==> config.mk <==
export PLATFORM = ihp-sg13g2
export DESIGN_NAME = fifo_wr_ctrl
export DESIGN_NICKNAME = d
export VERILOG_FILES = /design/src/rtl/fifo_pkg.sv /design/src/rtl/gray_ptr_counter.sv /design/src/rtl/fifo_wr_ctrl.sv
export SDC_FILE = /design/constraint.sdc
export NUM_CORES = 1
export LEC_CHECK = 0
export BUFFER_PORTS_ARGS = -buffer_cell sg13g2_buf_4
export CAP_MARGIN = 15
export CORE_MARGIN = 25
export CORE_UTILIZATION = 50
export DETAILED_ROUTE_END_ITERATION = 10
export PLACE_DENSITY = 0.77
export SLEW_MARGIN = 20
export SYNTH_ARGS = -nofsm -noshare
export SYNTH_HDL_FRONTEND = slang
export SYNTH_SLANG_ARGS = --single-unit
==> constraint.sdc <==
create_clock -name clk -period 1.15 [get_ports clk]
set_input_delay 0.0575 -clock clk [delete_from_list [all_inputs] [get_ports clk]]
set_output_delay 0.0575 -clock clk [all_outputs]
set_load 0.05 [all_outputs]
==> src/rtl/fifo_pkg.sv <==
// rtl/fifo_pkg.sv - shared FIFO state type and Gray/binary pointer helpers
package fifo_pkg;

  typedef enum logic {
    S_INIT = 1'b0,
    S_RUN  = 1'b1
  } wr_state_t;

  // Helpers work on 32 bits; callers zero-extend in and truncate out.
  function automatic logic [31:0] bin2gray(input logic [31:0] b);
    return b ^ (b >> 1);
  endfunction

  function automatic logic [31:0] gray2bin(input logic [31:0] g);
    logic [31:0] b;
    b[31] = g[31];
    for (int i = 30; i >= 0; i--) begin
      b[i] = b[i+1] ^ g[i];
    end
    return b;
  endfunction

endpackage

==> src/rtl/gray_ptr_counter.sv <==
// rtl/gray_ptr_counter.sv - binary plus Gray pointer with increment enable
module gray_ptr_counter
  import fifo_pkg::*;
#(
  parameter int W = 4
) (
  input  logic         clk,
  input  logic         rst,
  input  logic         inc,
  output logic [W-1:0] bin,
  output logic [W-1:0] gray,
  output logic [W-1:0] bin_next,
  output logic [W-1:0] gray_next
);

  always_comb begin
    bin_next  = bin + W'(inc);
    gray_next = W'(bin2gray(32'(bin_next)));
  end

  always_ff @(posedge clk) begin
    if (rst) begin
      bin  <= '0;
      gray <= '0;
    end else begin
      bin  <= bin_next;
      gray <= gray_next;
    end
  end

endmodule

==> src/rtl/fifo_wr_ctrl.sv <==
// rtl/fifo_wr_ctrl.sv - async FIFO write-side controller with memory scrub
module fifo_wr_ctrl
  import fifo_pkg::*;
#(
  parameter int DEPTH     = 8,
  parameter int WIDTH     = 8,
  parameter int AF_MARGIN = 2,
  localparam int ADDR_W   = $clog2(DEPTH),
  localparam int PTR_W    = ADDR_W + 1
) (
  input  logic              clk,
  input  logic              rst,
  input  logic              wr_valid,
  input  logic [WIDTH-1:0]  wr_data,
  output logic              wr_ready,
  input  logic [PTR_W-1:0]  rptr_gray_sync,
  output logic [PTR_W-1:0]  wptr_gray,
  output logic              mem_wen,
  output logic [ADDR_W-1:0] mem_waddr,
  output logic [WIDTH-1:0]  mem_wdata,
  output logic              full,
  output logic              almost_full
);

  if (DEPTH < 2 || (DEPTH & (DEPTH - 1)) != 0 || AF_MARGIN < 0 || AF_MARGIN >= DEPTH) begin : g_param_err
    $error("fifo_wr_ctrl: DEPTH must be a power of two >= 2 and AF_MARGIN in [0, DEPTH)");
  end

  wr_state_t         state;
  logic [ADDR_W-1:0] init_cnt;
  logic [PTR_W-1:0]  wptr_bin;
  logic [PTR_W-1:0]  next_wbin;
  logic [PTR_W-1:0]  next_wgray;
  logic [PTR_W-1:0]  rptr_bin;
  logic [PTR_W-1:0]  fill_next;
  logic [PTR_W-1:0]  full_gray;
  logic              xfer;

  assign wr_ready = (state == S_RUN) && !full;
  assign xfer     = wr_valid && wr_ready;

  gray_ptr_counter #(.W(PTR_W)) u_wptr (
    .clk       (clk),
    .rst       (rst),
    .inc       (xfer),
    .bin       (wptr_bin),
    .gray      (wptr_gray),
    .bin_next  (next_wbin),
    .gray_next (next_wgray)
  );

  // Full when the write pointer is one lap ahead: top two Gray bits inverted.
  if (PTR_W == 2) begin : g_full_d2
    assign full_gray = ~rptr_gray_sync;
  end else begin : g_full_dn
    assign full_gray = {~rptr_gray_sync[PTR_W-1:PTR_W-2], rptr_gray_sync[PTR_W-3:0]};
  end

  assign rptr_bin  = PTR_W'(gray2bin(32'(rptr_gray_sync)));
  assign fill_next = next_wbin - rptr_bin;

  always_ff @(posedge clk) begin
    if (rst) begin
      state       <= S_INIT;
      init_cnt    <= '0;
      mem_wen     <= 1'b0;
      mem_waddr   <= '0;
      mem_wdata   <= '0;
      full        <= 1'b0;
      almost_full <= 1'b0;
    end else begin
      full        <= (next_wgray == full_gray);
      almost_full <= (fill_next >= PTR_W'(DEPTH - AF_MARGIN));
      case (state)
        S_INIT: begin
          mem_wen   <= 1'b1;
          mem_waddr <= init_cnt;
          mem_wdata <= '0;
          init_cnt  <= init_cnt + ADDR_W'(1);
          if (init_cnt == ADDR_W'(DEPTH - 1)) begin
            state <= S_RUN;
          end
        end
        S_RUN: begin
          mem_wen <= xfer;
          if (xfer) begin
            mem_waddr <= wptr_bin[ADDR_W-1:0];
            mem_wdata <= wr_data;
          end
        end
      endcase
    end
  end

endmodule

Yosys cells after proc, flatten, opt, wreduce, memory -nomap -nowiden:

Index checks and enable logic that the tools add are counted.

* register bits after elaboration: 26
* logic and storage cells: 32

* reduce and logical (&&, ||, !) cells: 3
* bitwise logic cells: 6
* eq/ne operators: 3
* multiplexer cells: 7
* $add $sub $neg: 3
* $lt $le $gt $ge: 1

Operator list (number)
* 8-bit case mux with 2 select lines: 1
* 8-bit two-way mux: 1
* 3-bit case mux with 2 select lines: 1
* 4-bit by 1-bit adder with 4-bit output: 1
* 4-bit == test: 1
* 4-bit by 3-bit >= comparator with 1-bit output (second input constant): 1
* 4-bit subtractor: 1
* 4-bit by 3-bit XOR with 4-bit output: 1
* 3-bit by 1-bit adder with 3-bit output (second input constant): 1
* 3-bit == test (second input constant): 1
* 3-bit two-way mux: 1
* 1-bit XOR: 3
* 1-bit logical AND: 2
* 1-bit two-way mux: 2
* 2-bit by 1-bit != test with 1-bit output (second input constant): 1
* 2-bit NOT: 1
* 1-bit case mux with 2 select lines: 1
* 1-bit zero test: 1
* 1-bit NOT: 1

Depth between registers and ports, before layout:

Gate-level depths: netlist of the first run.

* depth in word-level cells: 6
* depth in mapped cells: 8
* depth with buffers taken out: 7

Modules after synthesis:

Synthesis of the first run repeated with hierarchy kept, for this count alone.

* cell total of the unflattened synthesis: 140
* area, all modules: 2333.2 sq um

Modules (own cells, without submodules)
* fifo_wr_ctrl: cells an instance 108, area an instance 1732.6 sq um, times used 1
* gray_ptr_counter: cells an instance 32, area an instance 600.6 sq um, times used 1

Worst setup path after synthesis of the first run:

OpenSTA, ideal clock, no wires.

* path kind: register -> register
* start: register full
* end: register almost_full
* buffers on the path: 0
* arrival time: 1.445 ns
* period minus slack after synthesis: 1.562 ns
* path slack: -0.412 ns
* setup time: 0.117 ns
* cell stages (with the launch flop): 8
* cell sequence: dfrbpq_1 > nor2b_1 > and2_2 > a22oi_1 > a221oi_1 > nor2_1 > a21oi_1 > a21o_1

* longest elaborated chain between the ends: 6

Ends and longest elaborated chain
* from (decl): RTL line fifo_wr_ctrl.sv:21 `output logic full,`
* from (signal assigned): RTL line fifo_wr_ctrl.sv:72 `full <= (next_wgray == full_gray);`
* 1-bit zero test: RTL line fifo_wr_ctrl.sv:39 `assign wr_ready = (state == S_RUN) && !full;`
* 1-bit logical AND: RTL line fifo_wr_ctrl.sv:39
* via wr_ready: RTL line fifo_wr_ctrl.sv:15 `output logic wr_ready,`
* 1-bit logical AND: RTL line fifo_wr_ctrl.sv:40 `assign xfer = wr_valid && wr_ready;`
* 4-bit by 1-bit adder with 4-bit output: RTL line gray_ptr_counter.sv:17 `bin_next = bin + W'(inc);`
* 4-bit subtractor: RTL line fifo_wr_ctrl.sv:60 `assign fill_next = next_wbin - rptr_bin;`
* 4-bit by 3-bit >= comparator with 1-bit output: RTL line fifo_wr_ctrl.sv:73 `almost_full <= (fill_next >= PTR_W'(DEPTH - AF_MARGIN));`
* to (signal assigned): RTL line fifo_wr_ctrl.sv:73
* to (decl): RTL line fifo_wr_ctrl.sv:22 `output logic almost_full`

The timed path passes the listed nets, and every way through them passes these cells.
A chain may end at the register's enable or synchronous reset.

Worst setup path in the final report of the first run:

* start: register full
* end: register almost_full

* longest elaborated chain between the ends: 6

Ends and longest elaborated chain (RTL line)
* 1-bit zero test: fifo_wr_ctrl.sv:39
* 1-bit logical AND: fifo_wr_ctrl.sv:39
* 1-bit logical AND: fifo_wr_ctrl.sv:40
* 4-bit by 1-bit adder with 4-bit output: gray_ptr_counter.sv:17
* 4-bit subtractor: fifo_wr_ctrl.sv:60
* 4-bit by 3-bit >= comparator with 1-bit output: fifo_wr_ctrl.sv:73

Every way passes these cells.

==> results.json, run 1 <==
{
  "status": "complete, but fails checks",
  "violations": "negative setup slack",
  "cts_made_buffers": 5,
  "whs_ns": 0.0226,
  "drt_iter0_drc": 101,
  "placed_cell_area_um2": 3580,
  "swShare_pct": 17.4,
  "cp_top_family": "compound AO/OA/AOI/OAI gates",
  "wl_per_cell_um": 21.7,
  "multi_input_area_um2": 1420,
  "start_util_pct": 52.3,
  "slew_viol_final": 0,
  "leakage_nw": 115,
  "first_global_vias": 1497,
  "fin_util_pct": 70.8,
  "vias": 1477,
  "r2r-end": "almost_full",
  "grt_usage_pct": 5.34,
  "grt_pass1_wl_um": 9510,
  "slowest_delay_ns": 0.19,
  "seq_area_um2": 1230,
  "period_needed_ns": 1.31,
  "worst_slew_pin_slew_ns": 0.182,
  "crit_chain": "nand3b_1 -> buf_2 -> xnor2_1 -> o21ai_1 -> nor3_2 -> o21ai_1 -> nand3_1 -> a21o_1",
  "grt_max_degree": 9,
  "die_h_um": 125,
  "fin_crit_sh_pct": 113,
  "fin_area_um2": 3760,
  "rrSetupSlack_ns": -0.16,
  "viasPerCell": 5.39,
  "power.density_nw_per_um2": 469,
  "clk_pin_slew_worst_paths_ns": 0.05,
  "drt_pre_antenna_iters": 4,
  "coreArea_um2": 5310,
  "antenna_cells": 0,
  "ir_drop_uv": 4250,
  "drv_fanout": 0,
  "power_switching_w": 0.000308,
  "synth.area.top_cells": "dfrbpq_1 44%, a21oi_1 5.9%, nor2_1 5.5%, xnor2_1 5.2%, mux2_1 4.6%",
  "worst_r2r_path_depth": 8,
  "grt-ovfl-total": 0,
  "nets": 288,
  "yosys_warnings": 1,
  "yosysTopAreaCell": "dfrbpq_1",
  "busiest_layer": "Metal2",
  "crit_buf_inv": 1,
  "max_freq_ghz": 0.766,
  "wirelength_um": 5950,
  "dieArea_um2": 15500,
  "ant_nets": 0,
  "grtUsagemetal4_pct": 0,
  "htree_levels": 2,
  "netlist_instances": 179,
  "r2r-start": "full",
  "worstHoldStart": "rst",
  "hold_path.class": "primary input to register",
  "dp_cells": 258,
  "metal3_usage_pct": 7.59,
  "drc": 0,
  "ys_ff_latch": 25,
  "cp.arrival_ns": 1.39,
  "critPathSlowestCell": "dfrbpq_2",
  "clock_tree.root_cell": "buf_4",
  "insertion_delay_ns": 0.19,
  "clock_skew_ns": 0.00291,
  "finalSetupViolCount": 2,
  "pwr-share-clk_pct": 20.8,
  "clock-sinks": 25,
  "synth_top_area_share_pct": 44.1,
  "final_cells": 274,
  "setup_slack_ns": -0.155,
  "antenna_found_initial": 0,
  "final_layout_size_suffix_gt1_share_pct": 20.8,
  "maxCapViolations": 0,
  "pin_count": 34,
  "path_common_cell": "o21ai_1",
  "cts_buffer_depth": 2,
  "syn_to_final_growth_pct": 35.4,
  "hold_viol": 0,
  "numPortBuffers": 33,
  "holdBufCountCts": 0,
  "synth.avg_cell_area_um2": 15.5,
  "hold_depth": 2,
  "pwr-share-seq_pct": 68.3,
  "cts_tree": "done",
  "cp-end-kind": "register",
  "gp_congestion": 0.497,
  "tap_cells": 0,
  "startpoint_type": "register",
  "min_to": "u_wptr.bin[0]",
  "synthDistinctLibCells": 29,
  "synth-seq-area-share_pct": 44.1,
  "relSlewSlack_pct": 92.7,
  "p_comb_share_pct": 10.9,
  "worstSetupPathType": "register to register",
  "place_hpwl_um": 4830,
  "metal2_usage_pct": 14.6,
  "p_int_w": 0.00146,
  "syn-cell-area_um2": 2780,
  "rsz0062_at_grt": "yes",
  "path_max_fanout": 7,
  "die_w_um": 125,
  "required_ns": 1.24,
  "fillerInstances": 283,
  "rows": 19
}
power by group through the flow:
| stage | Combinational, W | Clock [W] | Sequential (W) |
|---|---|---|---|
| after floorplan | 0.0000971 | 0 | 0.00124 |
| after global placement | 0.000181 | 0 | 0.00122 |
| after detailed placement | 0.000187 | 0 | 0.00122 |
| after CTS | 0.000188 | 0.000374 | 0.00121 |
| after global routing | 0.000211 | 0.000404 | 0.00121 |
| final | 0.000192 | 0.000367 | 0.00121 |
logic make-up after synthesis:
group | after synthesis | synth area share (%)
other | 1 | 0.261
AOI/OAI and AO/OA | 30 | 11.0
muxes | 7 | 4.57
and+or+nand+nor | 82 | 25.7
xor gates and xnor gates | 17 | 8.88
buffers and inverters | 17 | 5.49
DFF | 25 | 44.1
flip-flops by register name (all words and copies together), names as in the netlist:
register / cells
full: 1
u_wptr.gray: 4
almost_full: 1
init_cnt: 3
mem_wen: 1
u_wptr.bin: 3
mem_waddr: 3
state: 1
mem_wdata: 8
final cells by class:
cell class | count | share of cell area (%)
Timing Repair Buffer | 76 | 21.9
Tie cell | 25 | 4.82
Multi-Input combinational cell | 136 | 37.6
Clock inverter | 3 | 0.434
Clock buffer | 5 | 1.93
Inverter | 4 | 0.579
Sequential cell | 25 | 32.7
placed cells by master (no fill, tap or decap), drive strengths merged, types with 8 or more instances in the layout:
cell	count
nor3	8
nor2	21
tiehi	25
and2	8
nand2	13
nand3	13
a21oi	18
buf	81
dfrbpq	25
xnor2	10
nor2b	9
synthesized netlist by cell type:
master    number
a21o_1         1
buf_1          7
and2_2         1
tiehi          1
o21ai_1        4
nand2b_1       1
buf_8          1
nor2b_1        9
xor2_1         7
buf_4          2
dfrbpq_1      25
buf_2          3
a22oi_1        2
or2_1          3
or3_1          1
a21oi_1       18
nor2_1        21
inv_1          4
xnor2_1       10
nor3_1         7
nand3_1       13
mux2_1         7
a221oi_1       5
nand3b_1       3
nor3_2         1
nand4_1        1
nand2_1       13
and4_1         1
and2_1         7
worst max-delay path by stage:
stage,startpoint,endpoint,cells after the start
6_report,full,almost_full,8
3_3_place_gp,full,almost_full,7
4_1_cts,full,almost_full,8
3_5_place_dp,full,almost_full,8
2_1_floorplan,full,almost_full,7
5_1_grt,full,almost_full,8
per-layer routing:
layer   up-vias  routed length (µm)
Metal1      789                   -
Metal3       22                2360
Metal2      666                3500
Metal5        -                   0
Metal4        0                  88
per-stage QoR:
step                setup WS [ns]  total power (W)  TNS, ns
floorplan                  -0.120          0.00134   -0.153
global placement          -0.0604          0.00140  -0.0834
detailed placement         -0.135          0.00141   -0.229
CTS                        -0.107          0.00177   -0.191
global route               -0.216          0.00182   -0.430
finish                     -0.155          0.00177   -0.247
what timing repair did:
action	CTS	global route
endpoints found under the setup margin	2	12
hold endpoints to repair	0	0
pin swaps	2	6
setup buffers	3	7
gates resized for setup	1	7
Note: power is estimated with default switching activity, not from simulation.
==> inputs of run 2 (changes only) <==
BUFFER_PORTS_ARGS = -buffer_cell sg13g2_buf_2   (was -buffer_cell sg13g2_buf_4)
==> run 2 against run 1 <==
  * The run still ends with negative setup slack unresolved
  * Final cell count is 1.5% higher
  * Non-clock buffer count is 4 higher
  * Sequential share of layout area increased by 1.4 points
==> results.json, run 2 (synthesized netlist as in run 1, its figures left out) <==
{
  "status": "complete, but fails checks",
  "violations": "negative setup slack",
  "r2r-start": "full",
  "rows": 19,
  "cts_tree": "done",
  "largest_reg_flops": 8,
  "worst_slew_pin_slew_ns": 0.203,
  "worstHoldStart": "wr_data[6]",
  "mostFrequentLayoutCell": "buf_2",
  "antenna_cells": 0,
  "drv_fanout": 0,
  "tap_cells": 0,
  "rsz0062_at_grt": "yes",
  "pin_count": 34,
  "cp-end-kind": "register",
  "clock-sinks": 25,
  "coreArea_um2": 5310,
  "leakage_nw": 116,
  "slew_viol_final": 0,
  "path_max_fanout": 8,
  "start_util_pct": 52.3,
  "most-common-layout-cells": "41 x buf_2, 38 x buf_1, 25 x tiehi, 23 x dfrbpq_1, 21 x nor2_1",
  "rrSetupSlack_ns": -0.11,
  "grt_pass1_wl_um": 8690,
  "crit_chain": "nand3b_1 -> buf_2 -> or2_1 -> and2_1 -> a221oi_1 -> nor2_1 -> a21oi_1 -> a21o_1",
  "cp_top_family": "simple AND/OR/NAND/NOR gates",
  "maxCapViolations": 0,
  "setup_slack_ns": -0.111,
  "critPathSlowestCell": "dfrbpq_2",
  "hold_depth": 3,
  "dp_cells": 265,
  "required_ns": 1.23,
  "gp_congestion": 0.496,
  "min_to": "mem_wdata[6]",
  "dieArea_um2": 15500,
  "grt_usage_pct": 4.92,
  "ant_nets": 0,
  "slowest_delay_ns": 0.19,
  "insertion_delay_ns": 0.19,
  "viasPerCell": 4.99,
  "first_global_vias": 1521,
  "htree_levels": 2,
  "top_regs": "mem_wdata (8), u_wptr.gray (4)",
  "die_h_um": 125,
  "r2r-end": "almost_full",
  "hold_viol": 0,
  "cp.arrival_ns": 1.34,
  "drt_iter0_drc": 83,
  "relSlewSlack_pct": 91.9,
  "placed_cell_area_um2": 3470,
  "hold_path.class": "primary input to register",
  "startpoint_type": "register",
  "clk_pin_slew_worst_paths_ns": 0.05,
  "cts_made_buffers": 5,
  "period_needed_ns": 1.26,
  "fin_util_pct": 67.9,
  "wirelength_um": 5340,
  "power.density_nw_per_um2": 482,
  "cts_buffer_depth": 2,
  "drc": 0,
  "vias": 1387,
  "wl_per_cell_um": 19.2,
  "grt-ovfl-total": 0,
  "fin_area_um2": 3610,
  "final_layout_size_suffix_gt1_share_pct": 19.8,
  "crit_buf_inv": 1,
  "worstSetupPathType": "register to register",
  "antenna_found_initial": 0,
  "finalSetupViolCount": 2,
  "ir_drop_uv": 4320,
  "syn_to_final_growth_pct": 29.8,
  "worst_r2r_path_depth": 8,
  "numPortBuffers": 33,
  "fillerInstances": 305,
  "max_freq_ghz": 0.793,
  "clock_tree.root_cell": "buf_4",
  "grt_max_degree": 9,
  "drt_pre_antenna_iters": 4,
  "whs_ns": 0.0273,
  "fin_crit_sh_pct": 110,
  "die_w_um": 125,
  "final_cells": 278,
  "top_register": "mem_wdata",
  "clock_skew_ns": 0.00173,
  "place_hpwl_um": 4400,
  "nets": 292
}
## run 2: worst max path at each step
stage | depth (start not counted) | endpoint | slack (ns) | startpoint
floorplan | 7 | almost_full | -0.12 | full
global placement | 8 | almost_full | -0.06 | full
detailed placement | 8 | almost_full | -0.10 | full
CTS | 8 | almost_full | -0.09 | full
global route | 8 | almost_full | -0.21 | full
finish | 8 | almost_full | -0.11 | full
## run 2: worst register-to-register path, delay by kind of cell, from the launching register on
family,cells,stage delay [ns]
flip-flops,1,0.19
AO/OA/AOI/OAI,3,0.36
buffers and inverters,1,0.15
AND/OR/NAND/NOR,4,0.45
## run 2: repair_timing
action,in CTS,in global routing
endpoints found under the setup margin,2,4
hold buffers,0,0
pin swaps,2,1
gates resized for setup,1,2
endpoints found under the hold margin,0,0
setup buffers,4,1
## run 2: report_power, final
| part | switching, W | internal, W | total (W) |
|---|---|---|---|
| registers | 0.00000847 | 0.00120 | 0.00121 |
| logic | 0.0000982 | 0.0000796 | 0.000178 |
| clock network | 0.000188 | 0.000169 | 0.000356 |
| total | 0.000295 | 0.00145 | 0.00174 |
## run 2: per-stage QoR
stage | setup TNS [ns] | total power (W) | setup WS [ns]
after floorplan | -0.153 | 0.00134 | -0.120
after global placement | -0.0963 | 0.00140 | -0.0571
after detailed placement | -0.164 | 0.00140 | -0.101
after CTS | -0.171 | 0.00175 | -0.0945
after global routing | -0.410 | 0.00180 | -0.211
final | -0.190 | 0.00174 | -0.111
## run 2: routing by layer
| metal | vias to the layer above | global-route usage, % | wire (µm) |
|---|---|---|---|
| Metal1 | 798 | - | - |
| Metal2 | 574 | 12.5 | 3040 |
| Metal3 | 15 | 7.68 | 2240 |
| Metal4 | 0 | 0 | 55 |
| Metal5 | - | 0 | 0 |
## run 2: cell type report
cell class | count | area [µm²] | share of cell area [%]
Sequential cell | 25 | 1230 | 34.1
Tie cell | 25 | 181 | 5.03
Timing Repair Buffer | 80 | 671 | 18.6
Multi-Input combinational cell | 136 | 1420 | 39.2
Inverter | 4 | 21.8 | 0.604
Clock inverter | 3 | 16.3 | 0.453
Clock buffer | 5 | 72.6 | 2.01
